==> config.mk <==
export PLATFORM = asap7
export DESIGN_NAME = cmp_persist_monitor
export DESIGN_NICKNAME = d
export VERILOG_FILES = /design/src/rtl/cmp_pkg.sv /design/src/rtl/sat_counter.sv /design/src/rtl/cmp_persist_monitor.sv
export SDC_FILE = /design/constraint.sdc
export NUM_CORES = 1
export LEC_CHECK = 0
export ABC_AREA = 0
export ABC_CLOCK_PERIOD_IN_PS = 390
export BUFFER_PORTS_ARGS = -buffer_cell BUFx4_ASAP7_75t_R
export CORE_MARGIN = 3
export CORE_UTILIZATION = 52
export CORNER = TC
export CTS_BUF_LIST = BUFx16f_ASAP7_75t_R
export DETAILED_ROUTE_END_ITERATION = 8
export PLACE_DENSITY_LB_ADDON = 0.15
export SYNTH_ARGS = -nofsm -noshare
export SYNTH_HDL_FRONTEND = slang
export SYNTH_SLANG_ARGS = --single-unit
==> constraint.sdc <==
# times in ps, capacitances in fF
create_clock -name clk -period 390 [get_ports clk]
set_input_delay 97.5 -clock clk [delete_from_list [all_inputs] [get_ports clk]]
set_output_delay 97.5 -clock clk [all_outputs]
set_load 5 [all_outputs]
==> src/rtl/cmp_pkg.sv <==
// Shared types for the relational comparator stage and its persistence monitor.
package cmp_pkg;

    typedef enum logic [1:0] {
        REL_EQ = 2'b00,
        REL_GT = 2'b01,
        REL_LT = 2'b10
    } rel_e;

    typedef enum logic [1:0] {
        IDLE,
        ARMING,
        ALARM,
        RECOVER
    } mon_state_e;

endpackage

==> src/rtl/sat_counter.sv <==
// Saturating up-counter with a synchronous clear that overrides increment.
module sat_counter #(
    parameter int W = 8
) (
    input  logic         clk,
    input  logic         rst_n,
    input  logic         inc,
    input  logic         clr,
    output logic [W-1:0] count
);

    always_ff @(posedge clk or negedge rst_n) begin
        if (!rst_n) begin
            count <= '0;
        end else if (clr) begin
            count <= '0;
        end else if (inc && (count != '1)) begin
            count <= count + W'(1);
        end
    end

endmodule

==> src/rtl/cmp_persist_monitor.sv <==
// Qualifies comparator GT flags over time into a registered alarm with
// hysteresis, counts alarm episodes and flags non-one-hot flag patterns.
module cmp_persist_monitor
    import cmp_pkg::*;
#(
    parameter int PERSIST = 4,
    parameter int CLEAR   = 2,
    parameter int CNT_W   = 8
) (
    input  logic             clk,
    input  logic             rst_n,
    input  logic             in_valid,
    input  logic             eq,
    input  logic             gt,
    input  logic             lt,
    input  logic             clr_cnt,
    output logic             alarm,
    output logic             alarm_rise,
    output logic [CNT_W-1:0] evt_count,
    output logic             flag_err,
    output logic [1:0]       last_rel
);

    localparam int RUN_MAX = (PERSIST > CLEAR) ? PERSIST : CLEAR;
    localparam int RW      = $clog2(RUN_MAX + 1);
    localparam logic [RW-1:0] PERSIST_LAST = RW'(PERSIST - 1);
    localparam logic [RW-1:0] CLEAR_LAST   = RW'(CLEAR - 1);

    mon_state_e    state;
    logic [RW-1:0] run;
    rel_e          rel_q;
    logic          one_hot;
    logic          legal;
    logic          illegal;
    logic          enter;

    assign one_hot = ({eq, gt, lt} == 3'b100) || ({eq, gt, lt} == 3'b010) ||
                     ({eq, gt, lt} == 3'b001);
    assign legal   = in_valid && one_hot;
    assign illegal = in_valid && !one_hot;

    // Only fresh entries count as episodes; RECOVER->ALARM is a continuation.
    assign enter = legal && gt &&
                   (((state == IDLE) && (PERSIST == 1)) ||
                    ((state == ARMING) && (run == PERSIST_LAST)));

    assign last_rel = rel_q;

    always_ff @(posedge clk or negedge rst_n) begin
        if (!rst_n) begin
            state      <= IDLE;
            run        <= '0;
            alarm      <= 1'b0;
            alarm_rise <= 1'b0;
            flag_err   <= 1'b0;
            rel_q      <= REL_EQ;
        end else begin
            alarm_rise <= enter;
            if (clr_cnt) begin
                flag_err <= 1'b0;
            end else if (illegal) begin
                flag_err <= 1'b1;
            end
            if (legal) begin
                rel_q <= eq ? REL_EQ : (gt ? REL_GT : REL_LT);
                case (state)
                    IDLE: begin
                        if (gt) begin
                            if (PERSIST == 1) begin
                                state <= ALARM;
                                alarm <= 1'b1;
                            end else begin
                                state <= ARMING;
                                run   <= RW'(1);
                            end
                        end else begin
                            run <= '0;
                        end
                    end
                    ARMING: begin
                        if (!gt) begin
                            state <= IDLE;
                            run   <= '0;
                        end else if (run == PERSIST_LAST) begin
                            state <= ALARM;
                            run   <= '0;
                            alarm <= 1'b1;
                        end else begin
                            run <= run + RW'(1);
                        end
                    end
                    ALARM: begin
                        if (!gt) begin
                            if (CLEAR == 1) begin
                                state <= IDLE;
                                alarm <= 1'b0;
                            end else begin
                                state <= RECOVER;
                                run   <= RW'(1);
                            end
                        end
                    end
                    RECOVER: begin
                        if (gt) begin
                            state <= ALARM;
                            run   <= '0;
                        end else if (run == CLEAR_LAST) begin
                            state <= IDLE;
                            run   <= '0;
                            alarm <= 1'b0;
                        end else begin
                            run <= run + RW'(1);
                        end
                    end
                    default: begin
                        state <= IDLE;
                        run   <= '0;
                        alarm <= 1'b0;
                    end
                endcase
            end
        end
    end

    sat_counter #(.W(CNT_W)) u_evt_cnt (
        .clk   (clk),
        .rst_n (rst_n),
        .inc   (enter),
        .clr   (clr_cnt),
        .count (evt_count)
    );

endmodule

==> impl_metrics.toml, run 1 <==
[run_status]
status = "finished, final reports clean"

[job]
cap_violations = 0

[grt]
grt_pass1_wl_um = 540
grt_pass1_vias = 1150
grt_max_degree = 19
grt_use_total_pct = 3.07
grt_overflow_total = 0

[timing]
max_slew_margin_pct = 77.4
post-route-min-period_ps = 308
fmax_mhz = 3250
finClkSkew_ps = 1.31
period_share_pct = 78.9
final_hold_viol_count = 0
worst_slew_pin_slew_ps = 72.5
slew_viol_final = 0
setup_viol = 0
rsz0062_at_grt = "false"
setup_tns_ps = 0

[floorplanning]
io_pins = 20
core_um2 = 28.5
std_cell_rows = 19
die_h_um = 11.6
dieArea_um2 = 135
start_util_pct = 57.6
die_w_um = 11.6

[yosys]
netlist.area_leader.share_pct = 41.5
ys_seq_elements = 18
syn-cell-area_um2 = 16.4
yosysTopAreaCell = "DFFASRHQNx1"
yosysUniqueCellTypes = 27
synth_cells = 121
synth_area_per_cell_um2 = 0.136
ys_seq_area_share_pct = 41.5
yosys_warnings = 1
synthTopCellsByArea = "DFFASRHQNx1 42%, OA21x2 7.5%, INVx1 5.6%"

[clock_network]
cts-hold-fix-buffers = 0
clk_pin_slew_ps = 10
insertion_delay_ps = 36
cts_resized = 0
clk_path_buf_depth = 2
htreeDepth = 1
clock-root-buffer = "BUFx16f"
cts_setup_buffers = 0
clkSinkCount = 18
cts_buffers = 3
cts_tree = "built"

[critical_path]
crit_path_max_fanout = 6
cp-end-kind = "flop"
cp.arrival_ps = 326
cp.required_ps = 409
worstSetupStartpointType = "flop"
path_class = "reg -> reg"

[pwr]
design_power_total_uw = 223
power_density_nw_per_um2 = 10700
power_leakage_nw = 15.7
peakVddDrop_mv = 6.98

[cells_and_area]
num_antenna_cells = 0
fin_nets = 164
layout-drive-gt1-share_pct = 32.1
area_delta_synth_final_pct = 27.0
final_cell_mix = "21 x INVx1, 19 x BUFx4, 18 x DFFASRHQNx1, 18 x TIEHIx1, 12 x OA21x2"
layout_commonest_cell = "INVx1"

[placement]
place_congestion = 0.480
port_buffers = 19
dp_hpwl_um = 266

[route]
ant_nets = 0
vias = 1213
via_per_inst = 6.25
drtIter0Drc = 35
drc = 0
avgRoutedWirePerCell_um = 1.70
firstDrtPassIters = 2
routed_wirelength_um = 330

[worst_hold_path]
hold_class = "reg -> reg"
==> where the power goes <==
part	internal, mW	switching (mW)	total [mW]	leakage, nW
Sequential	0.0551	0.0161	0.0711	2.84
Clock	0.0538	0.0220	0.0758	1.59
Combinational	0.0348	0.0416	0.0764	11.3
==> metal layers <==
layer	global-route usage (%)	wire (um)
M2	6.62	124
M3	5.53	152
M4	2.02	47
M5	0.884	6
M6	0	0
M7	0	0
==> cell usage after synthesis, drive strengths merged <==
master     number
OA21           12
AND3            2
XOR2            1
NOR2            6
AOI21           3
AND5            2
AO22            1
OR3             4
TIEHI           1
OAI21           4
NAND3           1
NOR3            3
DFFASRHQN      18
OR5             3
OR4             2
AO21            5
OR2             1
NAND2           5
AO221           2
BUF             5
AND2            6
XNOR2           5
OA211           3
AND4            5
INV            21
==> registers in the layout, indices dropped and copies added (netlist names) <==
register,count
u_evt_cnt.count,8
run,3
last_rel,2
state,2
alarm,1
alarm_rise,1
flag_err,1
==> worst max-delay path, cell delays in order, from the launching register on <==
cell and delay (ps):
DFFASRHQNx1 70, OR4x1 62, OR5x1 66, NAND3x1 39, XNOR2x1 29, AND2x2 22
==> per-stage QoR <==
| stage | std cells | util (%) | area [um2] | setup WS, ps | hold WS [ps] |
|---|---|---|---|---|---|
| after global placement | 190 | 69.5 | 19.8 | 67.2 | 60.9 |
| after global routing | 194 | 73.1 | 20.9 | 76.1 | 64.0 |
| final | 194 | 73.1 | 20.9 | 82.2 | 60.8 |
| after floorplan | 138 | - | 17.2 | 84.7 | 58.5 |
| after detailed placement | 190 | 69.5 | 19.8 | 64.1 | 60.9 |
| after CTS | 194 | 73.1 | 20.9 | 82.8 | 60.8 |
==> cell families after synthesis <==
family	count (synthesis)	share of synthesized area, %
flip-flops	18	41.5
AO/OA/AOI/OAI	30	19.8
buffers and inverters	26	7.90
XOR/XNOR	6	5.94
other	1	0.266
AND/OR/NAND/NOR	40	24.6
==> path summary, 6_finish.rpt <==
kind	endpoint	slack, ps	from	depth (start not counted)
min reg2reg	u_evt_cnt.count[7]	61	u_evt_cnt.count[7]	1
min in group asynchronous	u_evt_cnt.count[3]	68	rst_n	1
max in group asynchronous	u_evt_cnt.count[6]	308	rst_n	1
max	u_evt_cnt.count[0]	82	u_evt_cnt.count[1]	5
max reg2reg	u_evt_cnt.count[0]	82	u_evt_cnt.count[1]	5
min	u_evt_cnt.count[7]	61	u_evt_cnt.count[7]	1
==> final cells by class <==
| type | count | area (um2) |
|---|---|---|
| tie | 18 | 0.787 |
| clock inverter | 1 | 0.0583 |
| clock buffer | 3 | 0.962 |
| timing repair buffer | 19 | 1.94 |
| sequential | 18 | 6.82 |
| multi-input combinational | 76 | 8.27 |
| tap | 38 | 1.11 |
| fill | 149 | 7.67 |
| inverter | 21 | 0.919 |
Note: power is estimated with default switching activity, not from simulation.
==> run 2, diff against run 1 <==
Settings changed: ABC_CLOCK_PERIOD_IN_PS 390 to 280, CORE_UTILIZATION 52 to 51.
Clock period 390 ps to 280 ps, I/O delays scaled along.
==> run 2 against run 1 <==
Utilization increased by 1.3 points. Worst hold slack got worse by 19 ps. Fmax grew 12%. Clock skew increased by 0.11 ps. Sequential power rose by 19%. Total power grew 49%. Sequential share of layout area decreased by 2.5 points.
==> impl_metrics.toml, run 2 (synthesized netlist as in run 1, its figures left out) <==
[critical_path]
crit_path_max_fanout = 5
path_cells = "OR4x1, OR5x1, NAND3x2, XNOR2x1, AND2x2"
r2r_cells = 5
cp.arrival_ps = 293
worstSetupStartpointType = "flop"
path_class = "reg -> reg"
worst_path_max_delay_cell = "OR5x1"
cp.required_ps = 299
cp-end-kind = "flop"
max_stage_delay_ps = 64
worstSetupStartpoint = "u_evt_cnt.count[2]"
rr_startpoint = "u_evt_cnt.count[2]"

[placement]
port_buffers = 19
dp_hpwl_um = 292
place_congestion = 0.544
place_area_um2 = 21.4

[timing]
finClkSkew_ps = 1.41
max_slew_margin_pct = 81.9
fmax_mhz = 3650
final_hold_viol_count = 0
setup_tns_ps = 0
worst_slew_pin_slew_ps = 58.0
post-route-min-period_ps = 274
slew_viol_final = 0
period_share_pct = 97.8
setup_viol = 0

[clock_network]
cts_buffers = 3
cts_setup_buffers = 0
cts_tree = "built"
insertion_delay_ps = 36
clk_pin_slew_ps = 9
clock-root-buffer = "BUFx16f"
cts_resized = 0
cts-hold-fix-buffers = 0
htreeDepth = 1
clkSinkCount = 18
clk_path_buf_depth = 2

[cells_and_area]
num_antenna_cells = 0
largest_reg_flops = 8
layout_commonest_cell = "INVx1"
area_delta_synth_final_pct = 37.4
reg.largest.list = "u_evt_cnt.count (8), run (3)"
layout-drive-gt1-share_pct = 39.0
design_area_um2 = 22.6
final_util_pct = 74.4
final_cell_mix = "21 x INVx1, 19 x BUFx4, 18 x DFFASRHQNx1, 18 x TIEHIx1, 14 x BUFx3"
fin_nets = 180
top_register = "u_evt_cnt.count"

[floorplanning]
std_cell_rows = 20
core_um2 = 30.3
dieArea_um2 = 136
die_h_um = 11.7
io_pins = 20
die_w_um = 11.7
start_util_pct = 54.2

[route]
route.m4.wl_um = 56
routed.top_layer = "M5"
drc = 0
routed_wirelength_um = 359
via_per_inst = 5.90
firstDrtPassIters = 3
wl_m2_um = 131
ant_nets = 0
drtIter0Drc = 48
wl_m3_um = 165
avgRoutedWirePerCell_um = 1.69
vias = 1251

[pwr]
power_density_nw_per_um2 = 14700
power_leakage_nw = 18.6
peakVddDrop_mv = 13.5

[grt]
grt_overflow_total = 0
grt_max_degree = 19
grt_use_total_pct = 3.27
grt_pass1_wl_um = 577
grt_pass1_vias = 1159

[worst_hold_path]
hold_class = "in -> async"

[job]
cap_violations = 0

[run_status]
status = "finished, final reports clean"
run 2: final timing paths:
check,end,slack [ps]
min in group clk,u_evt_cnt.count[7],53
max in group asynchronous,last_rel[1],227
worst max register to register,u_evt_cnt.count[0],6
worst max-delay path,u_evt_cnt.count[0],6
worst min-delay path,u_evt_cnt.count[3],42
worst min register to register,u_evt_cnt.count[7],63
run 2: cell type report:
type | count | area (um2)
Multi-Input combinational cell | 76 | 8.40
Tie cell | 18 | 0.787
Tap cell | 40 | 1.17
Clock inverter | 1 | 0.0583
Fill cell | 155 | 7.76
Inverter | 21 | 0.919
Sequential cell | 18 | 6.82
Timing Repair Buffer | 35 | 3.46
Clock buffer | 3 | 0.962
run 2: power breakdown:
part / internal, mW / switching [mW]
clock network: 0.0750 / 0.0308
logic: 0.0643 / 0.0778
registers: 0.0766 / 0.00789
total: 0.216 / 0.117
run 2: worst max-delay path: cells and delay by family (launching register included):
kind | cells | cell delay, ps
xor gates and xnor gates | 1 | 26
DFF | 1 | 63
and+or+nand+nor | 4 | 166
run 2: metal layers:
metal | GRT usage [%] | vias up
M3 | 5.95 | 72
M5 | 0.796 | 0
M6 | 0 | 0
M1 | - | 495
M7 | 0 | -
M2 | 7.04 | 674
M4 | 2.19 | 10
run 2: through the flow:
| stage | setup slack, ps | hold WS (ps) | power (mW) | cells |
|---|---|---|---|---|
| finish | 6.24 | 41.7 | 0.332 | 212 |
| global route | -0.293 | 42.5 | 0.344 | 212 |
| CTS | 2.07 | 42.3 | 0.331 | 212 |
| detailed placement | -0.462 | 62.4 | 0.225 | 208 |
| global placement | 2.86 | 62.3 | 0.224 | 208 |
| floorplan | -6.52 | 48.8 | 0.189 | 138 |
==> run 3, diff against run 2 <==
Settings changed: ABC_CLOCK_PERIOD_IN_PS 280 to 307, CORE_UTILIZATION 51 to 52, CTS_CLUSTER_DIAMETER from default to 25.
Clock period 280 ps to 307 ps, I/O delays scaled along.
==> run 3 against run 2 <==
Die area decreased by 0.94%. Cell area decreased by 5.1%. First-iteration DRC count decreased by 23%. Critical path depth unchanged. Clock power decreased by 12%. Routed wire length decreased by 2.8%. Critical path type unchanged. Highest routed layer unchanged.
==> impl_metrics.toml, run 3 (synthesized netlist as in run 1, its figures left out) <==
[cells_and_area]
multi_input_area_um2 = 8.27
final_cell_mix = "21 x INVx1, 19 x BUFx4, 18 x DFFASRHQNx1, 18 x TIEHIx1, 12 x OA21x2"
seq_area_um2 = 6.82
layout-drive-gt1-share_pct = 34.6
fillers = 151
fin_nets = 171
num_antenna_cells = 0
top_register = "u_evt_cnt.count"
largest_reg_flops = 8
reg.largest.list = "u_evt_cnt.count (8), run (3)"
area_delta_synth_final_pct = 30.3
layout_commonest_cell = "INVx1"
final_util_pct = 75.1

[timing]
rsz0062_at_grt = "false"
period_share_pct = 94.3
finClkSkew_ps = 1.24
worst_slew_pin_slew_ps = 59.1
fmax_mhz = 3460
post-route-min-period_ps = 289
slew_viol_final = 0
timing.final.ws_setup_ps = 17.6
final_hold_viol_count = 0
setup_tns_ps = 0
max_slew_margin_pct = 81.5
setup_viol = 0

[critical_path]
worstSetupStartpointType = "flop"
crit_path_max_fanout = 5
path_cells = "OR4x1, OR5x1, NAND3x1, XNOR2x1, AND2x2"
rr_startpoint = "u_evt_cnt.count[3]"
path_class = "reg -> reg"
max_stage_delay_ps = 68
cp_top_family = "simple AND/OR/NAND/NOR gates"
r2r_cells = 5
cp.arrival_ps = 308
cp-end-kind = "flop"
crit_buf_inv = 0
worstSetupStartpoint = "u_evt_cnt.count[3]"
worst-path-stages = 5
cp.required_ps = 326
worst_path_max_delay_cell = "DFFASRHQNx1"

[placement]
dp_hpwl_um = 282
pre_cts_ws_ps = 14.3
port_buffers = 19
place_congestion = 0.496

[route]
avgRoutedWirePerCell_um = 1.75
ant_nets = 0
vias = 1269
routed_wirelength_um = 349
via_per_inst = 6.35
drtIter0Drc = 37
drc = 0
wl_m3_um = 167
route.m4.wl_um = 53
wl_m2_um = 121
firstDrtPassIters = 3

[pwr]
power_leakage_nw = 16.7
peakVddDrop_mv = 10.1
power_density_nw_per_um2 = 13600

[clock_network]
htreeDepth = 1
clock-root-buffer = "BUFx16f"
cts_resized = 0
cts_buffers = 3
clkSinkCount = 18
cts_setup_buffers = 0
clk_path_buf_depth = 2
insertion_delay_ps = 36
cts-hold-fix-buffers = 0
cts_tree = "built"
clk_pin_slew_ps = 9

[run_status]
status = "finished, final reports clean"

[floorplanning]
dieArea_um2 = 135
die_h_um = 11.6
io_pins = 20
die_w_um = 11.6
core_um2 = 28.5
start_util_pct = 57.6
std_cell_rows = 19

[grt]
grt_use_total_pct = 3.14
grt_pass1_wl_um = 547
grt_pass1_vias = 1117
grt_overflow_total = 0
grt_max_degree = 19

[job]
cap_violations = 0

[worst_hold_path]
hold_class = "in -> async"
[run 3: changes by cell type in the layout (fill, tap and decap cells not counted), sizes merged]
cell	previous run	this run
BUF	38	29
INV	22	21
[run 3: final timing paths]
check / slack, ps / to
worst min register to register: 62 / u_evt_cnt.count[7]
max in group asynchronous: 247 / last_rel[0]
min in group clk: 61 / u_evt_cnt.count[7]
worst min-delay path: 48 / u_evt_cnt.count[3]
worst max-delay path: 18 / u_evt_cnt.count[0]
worst max register to register: 18 / u_evt_cnt.count[0]
[run 3: final cells by class]
cell class	instances	area share, %
multi-input combinational	76	38.6
sequential	18	31.9
timing repair buffer	26	11.9
tap	38	5.17
clock buffer	3	4.49
inverter	21	4.29
tie	18	3.68
[run 3: through the flow]
stage | std cells | hold WS [ps] | instance area (um2) | power, mW
after floorplan | 138 | 55.6 | 17.2 | 0.172
after global placement | 197 | 61.7 | 20.5 | 0.195
after detailed placement | 197 | 61.8 | 20.5 | 0.197
after CTS | 200 | 49.0 | 21.4 | 0.291
after global routing | 200 | 49.4 | 21.4 | 0.301
final | 200 | 48.4 | 21.4 | 0.292
[run 3: report_power, final]
part           total, mW  internal, mW  switching (mW)
logic              0.118        0.0518          0.0660
clock network     0.0936        0.0676          0.0261
registers         0.0800        0.0699          0.0101
[run 3: routing by layer]
metal | up-vias | share of wire [%] | global-route usage, %
M2 | 676 | 35 | 6.45
M5 | 0 | 2.0 | 0.884
M7 | - | 0 | 0
M6 | 0 | 0 | 0
M4 | 13 | 15 | 2.16
M3 | 105 | 48 | 5.88
M1 | 475 | - | -
